$ cat src/rtl/traffic_phase_ctrl.sv
// Two-road intersection phase sequencer: Moore FSM with a per-phase reload
// down-counter, latched side/pedestrian requests and registered light outputs.
module traffic_phase_ctrl #(
  parameter int CW   = 11,
  parameter int T_MG = 1800,
  parameter int T_Y  = 300,
  parameter int T_AR = 100,
  parameter int T_SG = 1200
) (
  input  logic          tclk,
  input  logic          rst_n,
  input  logic          sensor_side,
  input  logic          ped_req,
  output logic [2:0]    main_lights,
  output logic [2:0]    side_lights,
  output logic          walk,
  output logic [2:0]    phase,
  output logic [CW-1:0] count,
  output logic          tmo
);

  typedef enum logic [2:0] {
    MG  = 3'd0,
    MY  = 3'd1,
    AR1 = 3'd2,
    SG  = 3'd3,
    SY  = 3'd4,
    AR2 = 3'd5
  } phase_e;

  localparam logic [2:0] L_RED = 3'b100;
  localparam logic [2:0] L_YEL = 3'b010;
  localparam logic [2:0] L_GRN = 3'b001;

  phase_e        phase_q, phase_d;
  logic [CW-1:0] count_q, count_d;
  logic          side_q, side_d;
  logic          ped_q, ped_d;
  logic          walk_q, walk_d;
  logic [2:0]    main_q, main_d;
  logic [2:0]    sidel_q, sidel_d;
  logic          tmo_w, req_w, enter_w, enter_sg_w;

  function automatic logic [CW-1:0] load_val(input phase_e p);
    case (p)
      MG:      load_val = CW'(T_MG - 1);
      MY, SY:  load_val = CW'(T_Y - 1);
      SG:      load_val = CW'(T_SG - 1);
      default: load_val = CW'(T_AR - 1);
    endcase
  endfunction

  assign tmo_w = (count_q == '0);
  assign req_w = side_q | ped_q | sensor_side | ped_req;

  always_comb begin
    phase_d = phase_q;
    case (phase_q)
      MG:      if (tmo_w && req_w) phase_d = MY;
      MY:      if (tmo_w) phase_d = AR1;
      AR1:     if (tmo_w) phase_d = SG;
      SG:      if (tmo_w) phase_d = SY;
      SY:      if (tmo_w) phase_d = AR2;
      AR2:     if (tmo_w) phase_d = MG;
      default: phase_d = AR2;  // corrupted encoding recovers through all-red
    endcase

    enter_w    = (phase_d != phase_q);
    enter_sg_w = enter_w && (phase_d == SG);
    count_d    = enter_w ? load_val(phase_d)
                         : (tmo_w ? '0 : count_q - CW'(1));

    // Clear wins over set: a request seen on the SG entry edge is served now.
    side_d = (side_q | sensor_side) & ~enter_sg_w;
    ped_d  = (ped_q  | ped_req)     & ~enter_sg_w;

    if (enter_sg_w)          walk_d = ped_q | ped_req;
    else if (phase_d == SG)  walk_d = walk_q;
    else                     walk_d = 1'b0;

    main_d  = L_RED;
    sidel_d = L_RED;
    case (phase_d)
      MG:      main_d  = L_GRN;
      MY:      main_d  = L_YEL;
      SG:      sidel_d = L_GRN;
      SY:      sidel_d = L_YEL;
      default: ;
    endcase
  end

  always_ff @(posedge tclk or negedge rst_n) begin
    if (!rst_n) begin
      phase_q <= MG;
      count_q <= CW'(T_MG - 1);
      side_q  <= 1'b0;
      ped_q   <= 1'b0;
      walk_q  <= 1'b0;
      main_q  <= L_GRN;
      sidel_q <= L_RED;
    end else begin
      phase_q <= phase_d;
      count_q <= count_d;
      side_q  <= side_d;
      ped_q   <= ped_d;
      walk_q  <= walk_d;
      main_q  <= main_d;
      sidel_q <= sidel_d;
    end
  end

  assign main_lights = main_q;
  assign side_lights = sidel_q;
  assign walk        = walk_q;
  assign phase       = phase_q;
  assign count       = count_q;
  assign tmo         = tmo_w;

endmodule

$ cat config.mk
export PLATFORM = asap7
export DESIGN_NAME = traffic_phase_ctrl
export DESIGN_NICKNAME = d
export VERILOG_FILES = /design/src/rtl/traffic_phase_ctrl.sv
export SDC_FILE = /design/constraint.sdc
export NUM_CORES = 1
export LEC_CHECK = 0
export BUFFER_PORTS_ARGS = -buffer_cell BUFx3_ASAP7_75t_R
export CAP_MARGIN = 20
export CORE_MARGIN = 2
export CORE_UTILIZATION = 25
export CORNER = TC
export DETAILED_ROUTE_END_ITERATION = 10
export PLACE_DENSITY_LB_ADDON = 0.12
export SLEW_MARGIN = 15
export SYNTH_ARGS = -nofsm -noshare
export SYNTH_HDL_FRONTEND = slang
export SYNTH_SLANG_ARGS = --single-unit
$ cat constraint.sdc
# times in ps, capacitances in fF
create_clock -name tclk -period 504 [get_ports tclk]
set_input_delay 75.6 -clock tclk [delete_from_list [all_inputs] [get_ports tclk]]
set_output_delay 75.6 -clock tclk [all_outputs]
set_load 0.5 [all_outputs]
==> results of run 1 <==
[cells by family after synthesis]
| kind of cell | after synthesis |
|---|---|
| DFF | 23 |
| other | 1 |
| buffers and inverters | 36 |
| xor gates and xnor gates | 5 |
| AOI/OAI and AO/OA | 34 |
| and+or+nand+nor | 41 |
[power by group]
part	switching (uW)	total [uW]	internal (uW)
registers	0.0000000000000132	35.5	35.5
logic	2.56	3.08	0.500
clock network	17.2	31.7	14.5
[path summary, 6_finish.rpt]
| path | end | slack [ps] | cells past startpoint |
|---|---|---|---|
| min in group tclk | ped_q | 40 | 2 |
| min | count[5] | 24 | 1 |
| max | tmo | 156 | 3 |
| max reg2reg | count[8] | 201 | 6 |
| min reg2reg | walk | 56 | 1 |
| max in group asynchronous | side_lights[2] | 432 | 1 |
[cells in the mapped netlist, types with 3 or more instances]
cell,instances
OA21x2,11
XNOR2x2,5
OR3x1,3
BUFx2,3
NAND2x1,6
AOI21x1,3
AO21x1,12
AND2x2,5
AND5x2,3
INVx1,29
DFFASRHQNx1,23
AND3x1,10
[state kept, by name, summed over array words and instances, names as in the netlist]
name         cells
side_lights      3
side_q           1
count           11
ped_q            1
main_lights      3
walk             1
phase            3
[critical path, stage by stage, from the launching register on]
cell         delay (ps)
DFFASRHQNx1          84
AND4x1               66
AND5x2               52
BUFx3                20
[metal layers]
layer | track usage (%) | wire (um)
M2 | 6.954 | 184
M4 | 1.058 | 24
M3 | 6.274 | 200
M5 | 1.034 | 14
M6 | 0 | 0
M7 | 0 | 0
[per-stage QoR]
stage / util, % / instances / setup slack, ps / cell area [sq um]
floorplan: - / 162 / 221.6 / 20.70
global placement: 31.81 / 245 / 208.8 / 24.19
detailed placement: 31.81 / 245 / 207.9 / 24.19
CTS: 32.36 / 249 / 155.0 / 24.61
global route: 32.36 / 249 / 148.2 / 24.61
finish: 32.36 / 249 / 156.0 / 24.61
[area by class of cell]
| cell class | count | area [sq um] |
|---|---|---|
| tap | 64 | 1.866 |
| multi-input combinational | 80 | 9.054 |
| clock buffer | 4 | 0.4228 |
| sequential | 23 | 8.719 |
| tie | 23 | 1.006 |
| timing repair buffer | 25 | 2.187 |
| fill | 378 | 51.44 |
| inverter | 30 | 1.356 |
==> flow_summary_export.csv, run 1 <==
group,metric,value,unit
outcome,status,"complete, no violations",
setup_path,r2r-start,"count[0]",
layout,area_growth,24.67,%
timing,tightest_slew,91.53,ps
yosys,synth_cell_types,34,
layout,final_cell_mix,"29 x INVx1, 25 x BUFx3, 23 x DFFASRHQNx1, 23 x TIEHIx1, 12 x AO21x1",
clocking,ctsHoldBuffers,0,
detailed_routing,drt_first_iter_violations,16,
timing,skew,4.842,ps
setup_path,critPathMaxFanout,6,
layout,final_nets,190,
yosys,synth-simple-area-share,23.78,%
setup_path,critPathLaunch,"count[0]",
detailed_routing,vias,1405,
power_and_ir_drop,finalPower,70.28,uW
layout,final_common_cell,"INVx1",
clocking,clkSlewWorstSetupHoldPaths,42,ps
floorplan,core-area,76.05,sq um
clocking,postCtsSetupRepairBufs,0,
timing,hold_ws,24.46,ps
place,finalWeightedCongestion,0.5543,
global_route,grt_start_max_net_pins,24,
yosys,synth_flop_cell,"DFFASRHQNx1",
clocking,clockBufferDepth,2,
power_and_ir_drop,power_leakage,0.02200,uW
clocking,htree_levels,1,
setup_path,arrival,272,ps
timing,setup_tns,0,ps
timing,slew_headroom,71.40,%
yosys,ys_async_sr_fraction,100.0,%
yosys,synth_xor_xnor_area_share,4.062,%
timing,finalSetupViolCount,0,
yosys,postSynthAreaPerCell,0.1410,sq um
clocking,cts.sinks,23,
setup_path,cp-end-kind,"output port",
yosys,ys_warn_count,1,
yosys,syn_area,19.74,sq um
setup_path,worstPathRequired,428,ps
flow_run,drv_cap,0,
detailed_routing,ant_nets,0,
global_route,first_global_vias,1266,
yosys,synth_area_leaders,"DFFASRHQNx1 44%, INVx1 6.4%, OA21x2 5.7%",
clocking,cts_tree,"done",
detailed_routing,drt_pass1_iterations,2,
worst_hold_path,min_path_type,"input port to async pin",
layout,drive_above_1_share,34.59,%
floorplan,num_rows,32,
clocking,insertion_delay,50,ps
yosys,syn_inst,140,
yosys,synth_top_area_cell,"DFFASRHQNx1",
yosys,synth_comb_area_leader,"simple AND/OR/NAND/NOR gates",
yosys,yosys.area.top_type_share,44.17,%
detailed_routing,wl_per_cell,1.699,um
yosys,ys_seq_elements,23,
timing,final_hold_viol_count,0,
place,dpl.hpwl,338.3,um
timing,finalCritPeriodShare,69.05,%
detailed_routing,drt_wl_total,423,um
floorplan,die_x,12.89,um
timing,min_period,348.0,ps
detailed_routing,drc_errors,0,
yosys,yosys.area_share.adder,0,%
timing,maxSlewViolCount,0,
timing,rsz0062_at_grt,"no",
floorplan,boundaryPins,26,
yosys,ys_seq_area_share,44.17,%
floorplan,die_y,12.89,um
timing,fmax,2873,MHz
floorplan,initial_utilization,25.96,%
clocking,root_buffer,"BUFx2",
power_and_ir_drop,peakVddDrop,841.3,uV
yosys,synth-compound-area-share,18.02,%
global_route,grt_pass1_wl,669,um
setup_path,start_kind,"flop",
clocking,cts_resized,0,
detailed_routing,viasPerCell,5.643,
global_route,grt_overflow,0,
global_route,grt_use_total,3.158,%
floorplan,die_area,166.0,sq um
layout,antenna_cells,0,
place,port-buffer-count,25,
power_and_ir_drop,powerDensity,2856,mW/mm^2
setup_path,path_class,"flop to output port",
clocking,cts_made_buffers,3,
(Power assumes the default switching activity.)
==> run 2, diff against run 1 <==
==> constraint.sdc (replaced) <==
# times in ps, capacitances in fF
create_clock -name tclk -period 300 [get_ports tclk]
set_input_delay 45 -clock tclk [delete_from_list [all_inputs] [get_ports tclk]]
set_output_delay 45 -clock tclk [all_outputs]
set_load 0.5 [all_outputs]
==> run 2 against run 1 <==
Effect of this change: flip-flop and latch count stayed put; cell area rose by 5.2%; global-route usage grew 0.22 points; wire length up 5.2%; worst hold slack got worse by 16 ps; count of clock-buffer cells in the layout is the same; combinational power increased by 75%; setup slack worse by 150 ps; register-to-register slack worse by 190 ps; clock power rose by 70%; total power increased by 69%.
==> flow_summary_export.csv, run 2 (same netlist as run 1, synthesis figures left out) <==
group,metric,value,unit
outcome,status,"complete, no violations",
detailed_routing,vias,1440,
power_and_ir_drop,peakVddDrop,1332,uV
detailed_routing,drc_errors,0,
layout,final_nets,204,
timing,finalSetupViolCount,0,
detailed_routing,ant_nets,0,
global_route,grt_pass1_wl,716,um
place,dpl_cell_area,25.15,sq um
layout,largest_reg_flops,11,
global_route,grt_overflow,0,
detailed_routing,drt_first_iter_violations,20,
timing,slew_headroom,73.57,%
setup_path,critPathLaunch,"count[2]",
setup_path,start_kind,"flop",
global_route,first_global_vias,1364,
power_and_ir_drop,power_switching_share,28.56,%
layout,final_cell_mix,"37 x BUFx3, 29 x INVx1, 23 x DFFASRHQNx1, 23 x TIEHIx1, 12 x AO21x1",
setup_path,critPathMaxFanout,8,
global_route,m4_usage,1.226,%
floorplan,die_y,12.89,um
place,finalWeightedCongestion,0.5490,
layout,stdcell_area,25.89,sq um
setup_path,r2r-start,"count[2]",
global_route,grt_busiest_layer,"M2",
floorplan,initial_utilization,25.96,%
power_and_ir_drop,p_switching,34.00,uW
layout,antenna_cells,0,
global_route,globalRoutem2Util,7.324,%
setup_path,arrival,329,ps
clocking,cts_made_buffers,3,
timing,finalCritPeriodShare,97.55,%
floorplan,num_rows,32,
power_and_ir_drop,powerDensity,4597,mW/mm^2
detailed_routing,viasPerCell,5.475,
timing,final_hold_viol_count,0,
power_and_ir_drop,p_clk_share,45.4,%
detailed_routing,drt_wl_total,445,um
power_and_ir_drop,power_leakage,0.02499,uW
flow_run,drv_cap,0,
clocking,cts.sinks,23,
timing,maxSlewViolCount,0,
floorplan,die_area,166.0,sq um
floorplan,die_x,12.89,um
detailed_routing,drt_pass1_iterations,2,
clocking,insertion_delay,50,ps
timing,fmax,3417,MHz
clocking,cts_tree,"done",
clocking,clockBufferDepth,2,
power_and_ir_drop,power_frac_seq,50.1,%
clocking,htree_levels,1,
place,port-buffer-count,25,
timing,setup_tns,0,ps
global_route,grt_use_total,3.380,%
layout,n_fill_cell,373,
timing,tightest_slew,84.59,ps
setup_path,cp-end-kind,"flop",
global_route,grt_start_max_net_pins,24,
layout,area_growth,31.17,%
floorplan,boundaryPins,26,
timing,min_period,292.7,ps
timing,skew,4.797,ps
layout,final_common_cell,"BUFx3",
layout,drive_above_1_share,39.70,%
global_route,grtUsagem3,6.841,%
setup_path,worstPathRequired,336,ps
power_and_ir_drop,power.internal,85.01,uW
worst_hold_path,min_path_type,"input port to async pin",
clocking,root_buffer,"BUFx2",
place,dpl.hpwl,361.5,um
clocking,clkSlewWorstSetupHoldPaths,43,ps
setup_path,path_class,"flop to flop",
detailed_routing,wl_per_cell,1.692,um
timing,rsz0062_at_grt,"no",
floorplan,core-area,76.05,sq um
power_and_ir_drop,combPwrFrac,4.5,%
## run 2: cell types whose count changed in the layout (fill, tap and decap cells not counted)
cell | previous run | this run
AND4x2 | 2 | 3
AND4x1 | 2 | 1
BUFx6f | 0 | 1
BUFx2 | 3 | 4
BUFx3 | 25 | 37
## run 2: final timing paths
kind / to / slack (ps) / cells after the start
worst max-delay path: count[8] / 7 / 7
worst min-delay path: count[7] / 8 / 2
worst max register to register: count[8] / 7 / 7
worst min register to register: walk / 54 / 1
max in group asynchronous: side_lights[2] / 241 / 2
min in group tclk: ped_q / 9 / 2
## run 2: worst max-delay path, stage by stage, from the launching register on
cell and delay (ps):
DFFASRHQNx1 79, AND4x2 51, BUFx6f 23, NAND3x2 16, AO21x1 28, AOI22x1 34
OR3x1 25, OA21x2 21
## run 2: area by class of cell
| class | instances | area (sq um) | share of cell area (%) |
|---|---|---|---|
| well taps | 64 | 1.866 | 7.207 |
| inverters | 30 | 1.356 | 5.236 |
| flip-flops and latches | 23 | 8.719 | 33.67 |
| tie cells | 23 | 1.006 | 3.885 |
| multi-input cells | 80 | 9.069 | 35.02 |
| clock buffers | 4 | 0.4228 | 1.633 |
| repair buffers | 39 | 3.455 | 13.34 |
## run 2: power groups by stage
stage	clock network [uW]	logic, uW	registers, uW
after floorplan	0	2.01	62.0
after global placement	0	5.13	62.0
after detailed placement	0	5.18	62.0
after CTS	56.1	5.41	59.6
after global routing	58.1	6.00	59.6
final	54.0	5.38	59.7
## run 2: per-stage QoR
stage	power (uW)	setup slack, ps	utilization [%]	std cells	hold WS (ps)
global route	123.7	3.328	34.05	263	4.881
finish	119.0	7.348	34.05	263	8.382
global placement	67.16	17.64	33.07	256	57.07
detailed placement	67.21	13.02	33.07	256	56.93
floorplan	64.06	17.58	-	162	18.33
CTS	121.1	0.2881	33.74	261	5.296
## run 2: routing by layer
layer	share of wire, %	wire length [um]
M2	40	179
M4	6.5	29
M6	0	0
M7	0	0
M5	3.1	14
M3	50	222
## run 2: what timing repair did
item                                   in CTS  in global routing
gates resized for setup                     1                  0
hold buffers                                1                  0
endpoints found under the hold margin      15                  0
setup endpoints to repair                   1                  1
pin swaps                                   0                  1
gates cloned                                0                  0
setup buffers                               0                  2
==> run 3, diff against run 2 <==
--- a/config.mk
+++ b/config.mk
@@ -10,6 +10,7 @@
 export CORE_MARGIN = 2
 export CORE_UTILIZATION = 25
 export CORNER = TC
+export CTS_BUF_LIST = BUFx4_ASAP7_75t_R BUFx8_ASAP7_75t_R BUFx16f_ASAP7_75t_R
 export DETAILED_ROUTE_END_ITERATION = 10
 export PLACE_DENSITY_LB_ADDON = 0.12
 export SLEW_MARGIN = 15
==> run 3 against run 2 <==
Effect of this change: sequential share of layout area increased by 0.076 points; die area is the same; sequential power about the same; global-route usage barely moved; worst hold slack gained 0.84 ps; critical path type is now flop to output port; largest cell class unchanged; critical path depth fell by 4; count of clock-buffer cells in the layout decreased by 1; flip-flop and latch count stayed put.
==> flow_summary_export.csv, run 3 (same netlist as run 1, synthesis figures left out) <==
group,metric,value,unit
setup_path,path_class,"flop to output port",
power_and_ir_drop,peakVddDrop,1569,uV
detailed_routing,wl_per_cell,1.707,um
layout,final_nets,204,
timing,fmax,3453,MHz
timing,maxSlewViolCount,0,
detailed_routing,drt_wl_total,449,um
layout,register_area,8.719,sq um
timing,finalSetupViolCount,0,
floorplan,initial_utilization,25.96,%
place,place_ws,13.02,ps
place,port-buffer-count,25,
clocking,htree_levels,1,
detailed_routing,drc_errors,0,
place,finalWeightedCongestion,0.5490,
layout,area_growth,30.87,%
layout,postLayoutCoreUtil,33.97,%
clocking,cts_tree,"done",
timing,rsz0062_at_grt,"no",
global_route,grt_use_total,3.376,%
place,dpl.hpwl,361.5,um
setup_path,worstPathRequired,255,ps
layout,multi_input_area,9.069,sq um
detailed_routing,viasPerCell,5.532,
detailed_routing,drt_pass1_iterations,2,
detailed_routing,ant_nets,0,
clocking,cts_made_buffers,3,
place,dpl_cell_area,25.15,sq um
setup_path,arrival,245,ps
layout,antenna_cells,0,
clocking,cts.sinks,23,
layout,drive_above_1_share,39.70,%
clocking,insertion_delay,54,ps
outcome,status,"complete, no violations",
detailed_routing,vias,1455,
setup_path,critPathBufInv,1,
timing,worst_slack,10.36,ps
clocking,clkSlewWorstSetupHoldPaths,26,ps
worst_hold_path,min_path_type,"input port to async pin",
timing,skew,2.795,ps
layout,n_fill_cell,371,
setup_path,critPathTopFamily,"simple AND/OR/NAND/NOR gates",
clocking,clockBufferDepth,2,
floorplan,die_y,12.89,um
setup_path,cp-end-kind,"output port",
timing,final_hold_viol_count,0,
setup_path,start_kind,"flop",
floorplan,die_x,12.89,um
setup_path,slowest_delay,75,ps
timing,slew_headroom,73.70,%
floorplan,die_area,166.0,sq um
timing,min_period,289.6,ps
timing,setup_tns,0,ps
floorplan,core-area,76.05,sq um
layout,stdcell_area,25.84,sq um
detailed_routing,drt_first_iter_violations,17,
layout,largest_reg_flops,11,
setup_path,slowest_stage,"DFFASRHQNx1",
timing,tightest_slew,84.15,ps
power_and_ir_drop,power_leakage,0.02488,uW
flow_run,drv_cap,0,
layout,final_cell_mix,"37 x BUFx3, 29 x INVx1, 23 x DFFASRHQNx1, 23 x TIEHIx1, 12 x AO21x1",
clocking,root_buffer,"BUFx4",
global_route,first_global_vias,1362,
floorplan,boundaryPins,26,
floorplan,num_rows,32,
setup_path,critPathMaxFanout,4,
setup_path,crit_chain,"AND4x2 -> AND5x2 -> BUFx3",
global_route,grt_pass1_wl,716,um
layout,final_common_cell,"BUFx3",
timing,finalCritPeriodShare,96.55,%
global_route,grt_start_max_net_pins,24,
power_and_ir_drop,powerDensity,4404,mW/mm^2
global_route,grt_overflow,0,
## run 3: cell types whose count changed in the layout (fill, tap and decap cells not counted)
cell | previous run | this run
BUFx4 | 0 | 3
BUFx10 | 1 | 0
INVx2 | 0 | 1
BUFx2 | 4 | 1
## run 3: stage by stage
| step | cells | power, uW | hold WS, ps |
|---|---|---|---|
| final | 263 | 113.8 | 9.224 |
| after global placement | 256 | 67.16 | 57.07 |
| after detailed placement | 256 | 67.21 | 56.93 |
| after floorplan | 162 | 64.06 | 18.33 |
| after CTS | 261 | 116.1 | 8.427 |
| after global routing | 263 | 118.6 | 8.378 |
## run 3: cell type report
type                            count  share of cell area [%]
Clock inverter                      1                  0.2257
Inverter                           30                   5.248
Tie cell                           23                   3.894
Timing Repair Buffer               39                   13.37
Multi-Input combinational cell     80                   35.10
Tap cell                           64                   7.223
Clock buffer                        3                   1.185
Sequential cell                    23                   33.75
## run 3: final timing paths
path | slack (ps) | cells past startpoint | startpoint | end
max in group asynchronous | 243 | 2 | rst_n | side_lights[2]
hold / removal | 9 | 2 | rst_n | count[7]
setup / recovery | 10 | 3 | count[2] | tmo
min in group tclk | 10 | 2 | sensor_side | side_q
hold reg to reg | 56 | 1 | walk | walk
setup reg to reg | 12 | 7 | count[2] | count[8]
## run 3: power breakdown
part / switching (uW) / internal [uW]
clock: 29.3 / 19.1
combinational: 4.36 / 1.00
sequential: 0.0000000000000240 / 60.0
total: 33.6 / 80.1
## run 3: timing repair
item | 4_1_cts | 5_1_grt
gates resized for setup | 1 | 0
hold buffers | 1 | 0
setup buffers | 0 | 2
cloned | 0 | 0
endpoints found under the hold margin | 15 | 0
pin swaps | 0 | 1
endpoints found under the setup margin | 1 | 1
## run 3: layer usage
| metal | GRT usage [%] | wire length (um) |
|---|---|---|
| M4 | 1.226 | 30 |
| M2 | 7.324 | 180 |
| M5 | 0.9852 | 12 |
| M7 | 0 | 0 |
| M6 | 0 | 0 |
| M3 | 6.823 | 225 |
